<file path="src/rtl/date_adjust_ctrl.sv">
// date_adjust_ctrl: captures the running date, lets the user edit day/month/year with buttons, then commits
module date_adjust_ctrl #(
    parameter int TIMEOUT_TICKS = 30,
    parameter int RESET_YEAR    = 2024
) (
    input  logic        clk,
    input  logic        rst,
    input  logic        tick,
    input  logic        btn_mode,
    input  logic        btn_up,
    input  logic        btn_down,
    input  logic [5:0]  cur_day,
    input  logic [3:0]  cur_month,
    input  logic [13:0] cur_year,
    output logic        adjust_mode,
    output logic [5:0]  adj_day,
    output logic [3:0]  adj_month,
    output logic [13:0] adj_year,
    output logic [1:0]  field_sel
);
    typedef enum logic [2:0] {IDLE, LOAD, EDIT_DAY, EDIT_MONTH, EDIT_YEAR, COMMIT} state_t;
    localparam logic [5:0]  TO = 6'(TIMEOUT_TICKS);
    localparam logic [13:0] RY = 14'(RESET_YEAR);

    state_t      state_q, state_d;
    logic [5:0]  day_q, day_d, cnt_q, cnt_d, ld_max, cur_max;
    logic [3:0]  month_q, month_d, ld_month, m_new;
    logic [13:0] year_q, year_d, ld_year, y_new;
    logic        am_q, am_d;
    logic [1:0]  fs_q, fs_d;
    logic [2:0]  btn_q;
    logic        mode_p, up_p, down_p, any_p;

    function automatic logic [5:0] max_day(input logic [3:0] m, input logic [13:0] y);
        logic leap;
        leap = ((y % 14'd4 == 14'd0) && (y % 14'd100 != 14'd0)) || (y % 14'd400 == 14'd0);
        return (m == 4'd2) ? (leap ? 6'd29 : 6'd28) :
               (m == 4'd4 || m == 4'd6 || m == 4'd9 || m == 4'd11) ? 6'd30 : 6'd31;
    endfunction

    function automatic logic [5:0] clamp(input logic [5:0] d, input logic [5:0] md);
        return (d > md) ? md : d;
    endfunction

    assign {mode_p, up_p, down_p} = {btn_mode, btn_up, btn_down} & ~btn_q;
    assign any_p    = mode_p | up_p | down_p;
    assign ld_month = (cur_month == 4'd0 || cur_month > 4'd12) ? 4'd1 : cur_month;
    assign ld_year  = (cur_year > 14'd9999) ? 14'd0 : cur_year;
    assign ld_max   = max_day(ld_month, ld_year);
    assign cur_max  = max_day(month_q, year_q);
    assign m_new    = up_p ? ((month_q == 4'd12) ? 4'd1 : month_q + 4'd1)
                           : ((month_q == 4'd1) ? 4'd12 : month_q - 4'd1);
    assign y_new    = up_p ? ((year_q == 14'd9999) ? 14'd0 : year_q + 14'd1)
                           : ((year_q == 14'd0) ? 14'd9999 : year_q - 14'd1);

    assign adjust_mode = am_q;
    assign field_sel   = fs_q;
    assign adj_day     = day_q;
    assign adj_month   = month_q;
    assign adj_year    = year_q;

    // next state, field edits with wrap and day clamp, timeout counting, registered output decode
    always_comb begin
        state_d = state_q;
        day_d   = day_q;
        month_d = month_q;
        year_d  = year_q;
        cnt_d   = cnt_q;
        case (state_q)
            IDLE: state_d = mode_p ? LOAD : IDLE;
            LOAD: begin
                month_d = ld_month;
                year_d  = ld_year;
                day_d   = (cur_day == 6'd0) ? 6'd1 : clamp(cur_day, ld_max);
                cnt_d   = 6'd0;
                state_d = EDIT_DAY;
            end
            EDIT_DAY, EDIT_MONTH, EDIT_YEAR: begin
                cnt_d = any_p ? 6'd0 : (tick && cnt_q != TO) ? cnt_q + 6'd1 : cnt_q;
                if (mode_p)
                    state_d = (state_q == EDIT_DAY) ? EDIT_MONTH : (state_q == EDIT_MONTH) ? EDIT_YEAR : COMMIT;
                else if (cnt_d == TO)
                    state_d = COMMIT;
                else if (up_p ^ down_p) begin
                    if (state_q == EDIT_DAY)
                        day_d = up_p ? ((day_q >= cur_max) ? 6'd1 : day_q + 6'd1)
                                     : ((day_q <= 6'd1) ? cur_max : day_q - 6'd1);
                    else if (state_q == EDIT_MONTH) begin
                        month_d = m_new;
                        day_d   = clamp(day_q, max_day(m_new, year_q));
                    end else begin
                        year_d = y_new;
                        day_d  = clamp(day_q, max_day(month_q, y_new));
                    end
                end
            end
            COMMIT:  state_d = IDLE;
            default: state_d = IDLE;
        endcase
        am_d = (state_d == EDIT_DAY || state_d == EDIT_MONTH || state_d == EDIT_YEAR || state_d == COMMIT);
        fs_d = (state_d == EDIT_DAY) ? 2'd1 : (state_d == EDIT_MONTH) ? 2'd2 : (state_d == EDIT_YEAR) ? 2'd3 : 2'd0;
    end

    // state, shadow date and button history; buttons reset high so a held button gives no edge
    always_ff @(posedge clk or negedge rst) begin
        if (!rst) begin
            state_q <= IDLE;
            day_q   <= 6'd1;
            month_q <= 4'd1;
            year_q  <= RY;
            cnt_q   <= 6'd0;
            am_q    <= 1'b0;
            fs_q    <= 2'd0;
            btn_q   <= 3'b111;
        end else begin
            state_q <= state_d;
            day_q   <= day_d;
            month_q <= month_d;
            year_q  <= year_d;
            cnt_q   <= cnt_d;
            am_q    <= am_d;
            fs_q    <= fs_d;
            btn_q   <= {btn_mode, btn_up, btn_down};
        end
    end
endmodule

</file>
<file path="config.mk">
export PLATFORM = asap7
export DESIGN_NAME = date_adjust_ctrl
export DESIGN_NICKNAME = d
export VERILOG_FILES = /design/src/rtl/date_adjust_ctrl.sv
export SDC_FILE = /design/constraint.sdc
export NUM_CORES = 1
export LEC_CHECK = 0
export BUFFER_PORTS_ARGS = -buffer_cell BUFx2_ASAP7_75t_R
export CAP_MARGIN = 30
export CORE_UTILIZATION = 30
export CORNER = BC
export CTS_CLUSTER_SIZE = 12
export DETAILED_ROUTE_END_ITERATION = 8
export MAX_ROUTING_LAYER = M5
export PLACE_DENSITY = 0.51
export SLEW_MARGIN = 40
export SYNTH_ARGS = -nofsm -noshare
export SYNTH_HDL_FRONTEND = slang
export SYNTH_SLANG_ARGS = --single-unit
</file>
<file path="constraint.sdc">
# times in ps, capacitances in fF
create_clock -name clk -period 1830 [get_ports clk]
set_clock_uncertainty 10 [all_clocks]
set_input_delay 183 -clock clk [delete_from_list [all_inputs] [get_ports clk]]
set_output_delay 183 -clock clk [all_outputs]
set_load 0.5 [all_outputs]
</file>
==> results_dict.tcl, run 1 <==
set metrics [dict create \
    drt_iter0_drc 299 \
    max_clock_freq_ghz 1.22 \
    dp_hpwl_um 2450 \
    wl_per_cell_um 2.40 \
    die_w_um 22.4 \
    end_kind "flop" \
    min_period_ps 822 \
    htree_num_levels 2 \
    synth_area_um2 125 \
    slew_viol_final 0 \
    start_util_pct 30.3 \
    cts.sinks 39 \
    nets 1161 \
    netlist.area_leader.share_pct 11.8 \
    diodes 0 \
    ant_nets 0 \
    layout-drive-gt1-share_pct 32.5 \
    clk_pin_slew_ps 18 \
    hold_buffers 0 \
    rsz0062_at_grt "false" \
    hold_start "cnt_q[5]" \
    cp_slowest_cell "NAND2x1" \
    dr.pass1.iters 4 \
    status "complete, no violations" \
    hold_viol 0 \
    cp_cell_sequence "BUFx2 -> NAND2x1 -> AND5x1 -> AOI211x1 -> OR3x1 -> AND2x2 -> OA211x2 -> AOI211x1 -> AOI211x1 -> AO221x1 -> AND4x1 -> OR4x1 -> NAND2x1 -> OA31x2 -> AND2x4 -> OA31x2 -> XNOR2x2 -> AO221x1 -> AND5x1 -> OR5x1 -> AO31x2 -> AOI21x1 -> OA21x2" \
    cp_data_arrival_time_ps 841 \
    critPathLaunch "btn_up" \
    core_area_um2 412 \
    wl_um 3070 \
    num_vias 10646 \
    numPortBuffers 56 \
    synth.distinct_cells 50 \
    ios 57 \
    critPathRequiredTime_ps 1849 \
    clk_latency_ps 43 \
    ys_seq_area_share_pct 11.8 \
    drc_errors 0 \
    grt_pass1_vias 9450 \
    worst_setup_path_start_kind "input port" \
    final_common_cell "AO21x1" \
    layout_common_cells "100 x AO21x1, 82 x AND2x2, 74 x INVx1" \
    async_flop_share_pct 100 \
    num_rows 75 \
    grt_start_max_net_pins 40 \
    worst_path_most_repeated_cell "AOI211x1" \
    cts_setup_buffers 0 \
    final.period_utilization_pct 44.9 \
    grt_first_pass_wirelength_um 4820 \
    worst_pin_slew_ps 151 \
    numCtsBuffers 5 \
    yosysWarnings 1 \
    die_y_um 22.4 \
    tritoncts "built" \
    timing.rr.start "adj_year[2]" \
    grt.total_usage_pct 9.23 \
    ys_ff_latch 39 \
    tns_ps 0 \
    netlist_top_cells_area "DFFASRHQNx1 12%, AO21x1 7.0%, AND2x2 5.7%, NAND2x1 5.2%, OR3x1 5.0%" \
    routed_via_density 8.30 \
    setup_viol 0 \
    min_path_type "reg -> reg" \
    synth_area_leader_cell "DFFASRHQNx1" \
    area.growth.synth_to_final_pct 4.97 \
    grt_overflow 0 \
    max_slew_margin_pct 52.8 \
    cp_num_buf_inv 1 \
    critPathKind "in -> reg" \
    cap_violations 0 \
    place.gp.congestion 0.628 \
    cts-root-buf "BUFx4" \
    syn_inst 1090 \
    cts_resized 0 \
    crit_family "simple AND/OR/NAND/NOR gates" \
    max_stage_delay_ps 62 \
    avgSynthCellArea_um2 0.114 \
    synth_ff_type "DFFASRHQNx1" \
    cp_max_fo 25 \
    dieArea_um2 501 \
    clockBufferDepth 2 \
]
-- synth_stat cells, types with 39 or more instances --
| library cell | number |
|---|---|
| AO21x1 | 100 |
| AND2x2 | 82 |
| INVx1 | 74 |
| NAND2x1 | 74 |
| OR3x1 | 71 |
| AND3x1 | 59 |
| OA21x2 | 57 |
| BUFx2 | 51 |
| NOR2x1 | 45 |
| OAI21x1 | 45 |
| AOI21x1 | 39 |
| DFFASRHQNx1 | 39 |
-- through the flow --
stage	setup WS (ps)	cells	instance area (µm²)	hold slack, ps	util [%]
floorplan	1055	1128	126	35.8	-
global placement	975	1273	130	37.3	31.5
detailed placement	972	1274	130	37.6	31.5
CTS	1015	1282	131	37.6	31.8
global route	987	1282	131	40.4	31.8
finish	1008	1282	131	37.3	31.8
-- state kept, by name (all words and copies together), names as in the netlist --
register     cells
adj_year        14
adj_day          6
cnt_q            6
adj_month        4
btn_q            3
state_q          3
field_sel        2
adjust_mode      1
-- routing by layer --
layer  wire [µm]  vias up  GRT usage, %
M7             0        -             -
M6             0        0             -
M5            31        0         0.606
M4           187       42         0.776
M3          1560      476          15.1
M2          1300     6003          17.6
M1             -     4125             -
-- worst min-delay path: cells and delay by family, from the launching register on --
kind               cells  cell delay [ps]
DFF                    1               42
AOI/OAI and AO/OA      1               13
and+or+nand+nor        1                6
-- final cells by class --
cell class                      instances  area (µm²)
Multi-Input combinational cell        914         102
Clock buffer                            7       0.816
Tie cell                               39        1.71
Fill cell                            2050         281
Timing Repair Buffer                   57        4.23
Tap cell                              150        4.37
Sequential cell                        39        14.8
Clock inverter                          1      0.0875
Inverter                               75        3.30
-- cells by family (layout without fill, tap and decap cells) --
| group | count (synthesis) | count (layout) | synth area share, % |
|---|---|---|---|
| AND/OR/NAND/NOR | 466 | 466 | 35.5 |
| adder cells (fa/ha/maj) | 2 | 2 | 0.210 |
| other | 1 | 39 | 0.0351 |
| buffers and inverters | 136 | 140 | 6.67 |
| flip-flops | 39 | 39 | 11.8 |
| XOR/XNOR | 43 | 43 | 5.57 |
| AO/OA/AOI/OAI | 403 | 403 | 40.2 |
-- path summary, 6_finish.rpt --
kind	slack [ps]	depth (start not counted)	to
max reg2reg	1056	22	adj_day[1]
max in group asynchronous	1590	1	adj_year[6]
min in group asynchronous	154	1	cnt_q[1]
min reg2reg	37	2	cnt_q[5]
max	1008	23	adj_day[1]
min	37	2	cnt_q[5]
Power of run 1 is left out: the tool's default activity adds up to more than one toggle a clock period on the data nets, which glitch-free logic cannot reach.
==> run 2: changes to the inputs <==
Clock period 1830 ps to 840 ps, I/O delays scaled along.
==> run 2 against run 1 <==
Against the previous run:
- first-iteration DRC count down 25%
- cell count up 0.55%
- routed wire length up 0.55%
- sequential share of layout area down 0.062 points
- core utilization up 0.18 points
- critical path type is now reg -> reg
==> results_dict.tcl, run 2 (synthesis results as in run 1) <==
set metrics [dict create \
    dr.pass1.iters 4 \
    dieArea_um2 501 \
    num_rows 75 \
    layout_common_cells "100 x AO21x1, 82 x AND2x2, 74 x INVx1, 74 x NAND2x1, 71 x OR3x1" \
    dp_hpwl_um 2500 \
    num_vias 10670 \
    dr_wl_m3_um 1600 \
    worst_setup_path_start_kind "flop" \
    hold_path_depth 1 \
    wl_um 3090 \
    max_clock_freq_ghz 1.31 \
    setup_viol 0 \
    final.period_utilization_pct 90.8 \
    numCtsBuffers 5 \
    routed_via_density 8.28 \
    wl_m2_um 1300 \
    cts_setup_buffers 0 \
    clockBufferDepth 2 \
    wl_per_cell_um 2.40 \
    final_common_cell "AO21x1" \
    status "complete, no violations" \
    core_area_um2 412 \
    hold_buffers 0 \
    diodes 0 \
    clk_latency_ps 43 \
    largest_register_ffs 14 \
    rsz0062_at_grt "false" \
    cts.sinks 39 \
    holdWs_ps 29.1 \
    topRoutingLayerUsed "M5" \
    die_y_um 22.4 \
    cap_violations 0 \
    ios 57 \
    numPortBuffers 56 \
    final_util_pct 31.9 \
    end_kind "flop" \
    drc_errors 0 \
    cts-root-buf "BUFx4" \
    r2r_cells 22 \
    dpl.cell_count 1281 \
    htree_num_levels 2 \
    place.gp.congestion 0.611 \
    die_w_um 22.4 \
    start_util_pct 30.3 \
    min_period_ps 763 \
    tns_ps 0 \
    max_slew_margin_pct 52.6 \
    cp_data_arrival_time_ps 783 \
    grt.total_usage_pct 9.27 \
    tritoncts "built" \
    nets 1168 \
    worst_pin_slew_ps 152 \
    clk_pin_slew_ps 18 \
    grt_pass1_vias 9332 \
    layout-drive-gt1-share_pct 32.8 \
    grt_first_pass_wirelength_um 4810 \
    route.m4.wl_um 144 \
    critPathKind "reg -> reg" \
    ant_nets 0 \
    hold_viol 0 \
    min_path_type "in -> reg" \
    cp_max_fo 15 \
    slew_viol_final 0 \
    critPathRequiredTime_ps 860 \
    grt_start_max_net_pins 40 \
    cts_resized 0 \
    final_cells 1289 \
    drt_iter0_drc 225 \
    area.growth.synth_to_final_pct 5.55 \
    grt_overflow 0 \
]
==> run 2: changes by cell type in the layout (fill, tap and decap cells not counted), sizes merged <==
cell / delta
BUF: +7
==> run 2: cell type report <==
class	instances	area, µm²
Clock buffer	7	0.816
Inverter	75	3.30
Multi-Input combinational cell	914	102
Timing Repair Buffer	64	5.02
Sequential cell	39	14.8
Tap cell	150	4.37
Fill cell	2036	281
Clock inverter	1	0.0875
Tie cell	39	1.71
==> run 2: metrics by stage <==
step / worst slack (ps) / area (µm²)
2_1_floorplan: 164 / 126
3_3_place_gp: 94.0 / 130
3_5_place_dp: 87.2 / 131
4_1_cts: 82.4 / 132
5_1_grt: 54.1 / 132
6_report: 76.9 / 132
==> run 2: per-layer routing <==
metal / global-route usage (%) / vias to the layer above
M1: - / 4142
M2: 17.4 / 6008
M3: 15.5 / 474
M4: 0.607 / 46
M5: 0.718 / 0
M6: - / 0
M7: - / -
==> run 2: worst max-delay path, cell delays in order (launching register included) <==
cell and delay, ps:
DFFASRHQNx1 78, AND4x1 56, AND5x1 40, XNOR2x2 23, AO32x1 51, INVx1 32
AO221x1 28, OR5x1 45, AOI21x1 17, AOI211x1 21, AO21x2 26, AO21x2 28
XNOR2x1 27, OA211x2 38, AND2x4 19, OA31x2 22, OA211x2 27, OR5x1 30
AND5x1 20, OR5x1 41, AO31x2 23, AOI21x1 17, OA21x2 21
==> run 2: path summary, 6_finish.rpt <==
path	from	endpoint	slack (ps)
setup reg to reg	adj_year[2]	adj_day[1]	77
hold / removal	btn_down	btn_q[0]	29
min in group asynchronous	rst	cnt_q[1]	54
setup / recovery	adj_year[2]	adj_day[1]	77
hold reg to reg	cnt_q[5]	cnt_q[5]	38
max in group asynchronous	rst	adj_year[7]	699
Power of run 2 is left out for the same reason.
==> run 3: changes to the inputs <==
Settings changed: ABC_AREA set to 1, CORE_MARGIN set to 0.5.
==> run 3 against run 2 <==
Against the previous run:
- worst setup slack worse by 33 ps
- sequential cell count stayed put
- global-route usage is 0.32 points lower
- critical path type unchanged
==> results_dict.tcl, run 3 <==
set metrics [dict create \
    r2r_setup_slack_ps 44 \
    start_util_pct 30.3 \
    grt_first_pass_wirelength_um 3920 \
    synth.distinct_cells 37 \
    final_common_cell "INVx1" \
    max_clock_freq_ghz 1.26 \
    nets 1184 \
    slew_viol_final 0 \
    clockBufferDepth 2 \
    die_w_um 20.6 \
    cts-root-buf "BUFx4" \
    ys_seq_area_share_pct 12.9 \
    setup_viol 0 \
    worst_setup_path_start_kind "flop" \
    hold_viol 0 \
    critPathRequiredTime_ps 859 \
    rsz0062_at_grt "false" \
    min_period_ps 796 \
    syn_inst 1075 \
    min_path_type "in -> reg" \
    wl_per_cell_um 1.85 \
    critPathKind "reg -> reg" \
    cts.sinks 39 \
    multi_input_area_um2 88.6 \
    htree_num_levels 2 \
    clk_pin_slew_ps 20 \
    core_area_um2 379 \
    timing.rr.start "adj_year[6]" \
    status "complete, no violations" \
    cp_data_arrival_time_ps 815 \
    hold_start "btn_up" \
    max_slew_margin_pct 50.9 \
    worst_pin_slew_ps 157 \
    synth_area_leader_cell "DFFASRHQNx1" \
    setup_ws_ps 44.0 \
    cts_setup_buffers 0 \
    dp_hpwl_um 2040 \
    diodes 0 \
    place.gp.congestion 0.620 \
    numCtsBuffers 5 \
    num_rows 72 \
    yosys-top-cells-count "174 x INVx1, 145 x NOR2x1, 140 x NAND2x1, 117 x OAI21x1, 85 x AOI21x1" \
    synth_ff_type "DFFASRHQNx1" \
    netlist_top_cells_area "DFFASRHQNx1 13%, OAI21x1 12%, NOR2x1 11%, NAND2x1 11%, XOR2x2 9.4%" \
    avgSynthCellArea_um2 0.107 \
    dp_slack_ps 45.2 \
    yosysWarnings 1 \
    cts_resized 0 \
    num_vias 8677 \
    ff_latch_area_um2 14.8 \
    grt_pass1_vias 8168 \
    netlist.area_leader.share_pct 12.9 \
    grt_overflow 0 \
    largest_register_ffs 14 \
    hold_buffers 0 \
    cap_violations 0 \
    cp_max_fo 8 \
    drc_errors 0 \
    final_util_pct 32.6 \
    ant_nets 0 \
    grt_start_max_net_pins 40 \
    end_kind "flop" \
    synth_area_um2 115 \
    layout-drive-gt1-share_pct 22.1 \
    hold_path_depth 1 \
    fill_cells 1948 \
    tns_ps 0 \
    wl_um 2410 \
    numPortBuffers 56 \
    regToRegEndpoint "adj_day[0]" \
    final.period_utilization_pct 94.8 \
    hold_path_end "btn_q[1]" \
    async_flop_share_pct 100 \
    dieArea_um2 422 \
    max_stage_delay_ps 79 \
    synth_most_common_cell "INVx1" \
    die_y_um 20.6 \
    clk_latency_ps 44 \
    r2r_cells 41 \
    ys_ff_latch 39 \
    routed_via_density 6.68 \
    drt_iter0_drc 178 \
    cp_slowest_cell "DFFASRHQNx1" \
    area.growth.synth_to_final_pct 7.65 \
    grt.total_usage_pct 8.95 \
    tritoncts "built" \
    layout_common_cells "174 x INVx1, 145 x NOR2x1, 140 x NAND2x1" \
    ios 57 \
    dr.pass1.iters 4 \
]
run 3: cell count changes in the layout (fill, tap and decap cells not counted), sizes merged, moves of 40 or more:
cell   before  now
AO21      103   58
NOR2       45  154
AND2       84   44
OAI21      45  117
AOI21      39   85
INV        76  187
XOR2        3   67
NAND2      74  152
OR3        72    3
OA21       57   17
run 3: stage by stage:
| stage | hold WS, ps | cells | instance area, µm² |
|---|---|---|---|
| finish | 29.0 | 1299 | 123 |
| global route | 26.4 | 1299 | 123 |
| CTS | 27.7 | 1299 | 123 |
| detailed placement | 39.7 | 1291 | 123 |
| global placement | 39.4 | 1291 | 123 |
| floorplan | 38.8 | 1113 | 116 |
run 3: area by class of cell:
type	instances	area share (%)
flip-flops and latches	39	12.0
inverters	186	6.77
clock buffers	7	0.661
well taps	144	3.40
repair buffers	66	4.02
clock inverters	1	0.0709
multi-input cells	817	71.7
tie cells	39	1.38
run 3: metal layers:
layer	vias to the layer above	track usage, %	wire, µm
M1	3574	-	-
M2	4777	17.8	1100
M3	280	13.6	1150
M4	46	0.893	117
M5	0	1.10	40
M6	0	-	0
M7	-	-	0
run 3: how the worst max path moves through the flow:
stage	start	to	slack, ps	cells after the start
6_report	adj_year[6]	adj_day[0]	44	41
5_1_grt	adj_year[6]	adj_day[2]	5	41
4_1_cts	adj_year[6]	adj_day[0]	47	41
3_5_place_dp	btn_up	adj_day[2]	45	38
3_3_place_gp	btn_up	adj_day[3]	52	39
2_1_floorplan	adj_year[0]	adj_day[0]	125	39
run 3: logic make-up after synthesis:
| family | after synthesis | share of synthesized area, % |
|---|---|---|
| buf+inv | 218 | 9.85 |
| simple gates | 439 | 37.1 |
| compound gates | 305 | 29.9 |
| flops | 39 | 12.9 |
| xor+xnor | 73 | 10.2 |
| other cells | 1 | 0.0381 |
run 3: critical path, delay by kind of cell, from the launching register on:
kind,cells,cell delay (ps)
and+or+nand+nor,22,354
DFF,1,79
buffers and inverters,2,24
AOI/OAI and AO/OA,16,268
xor gates and xnor gates,1,33
Power of run 3 is left out for the same reason.
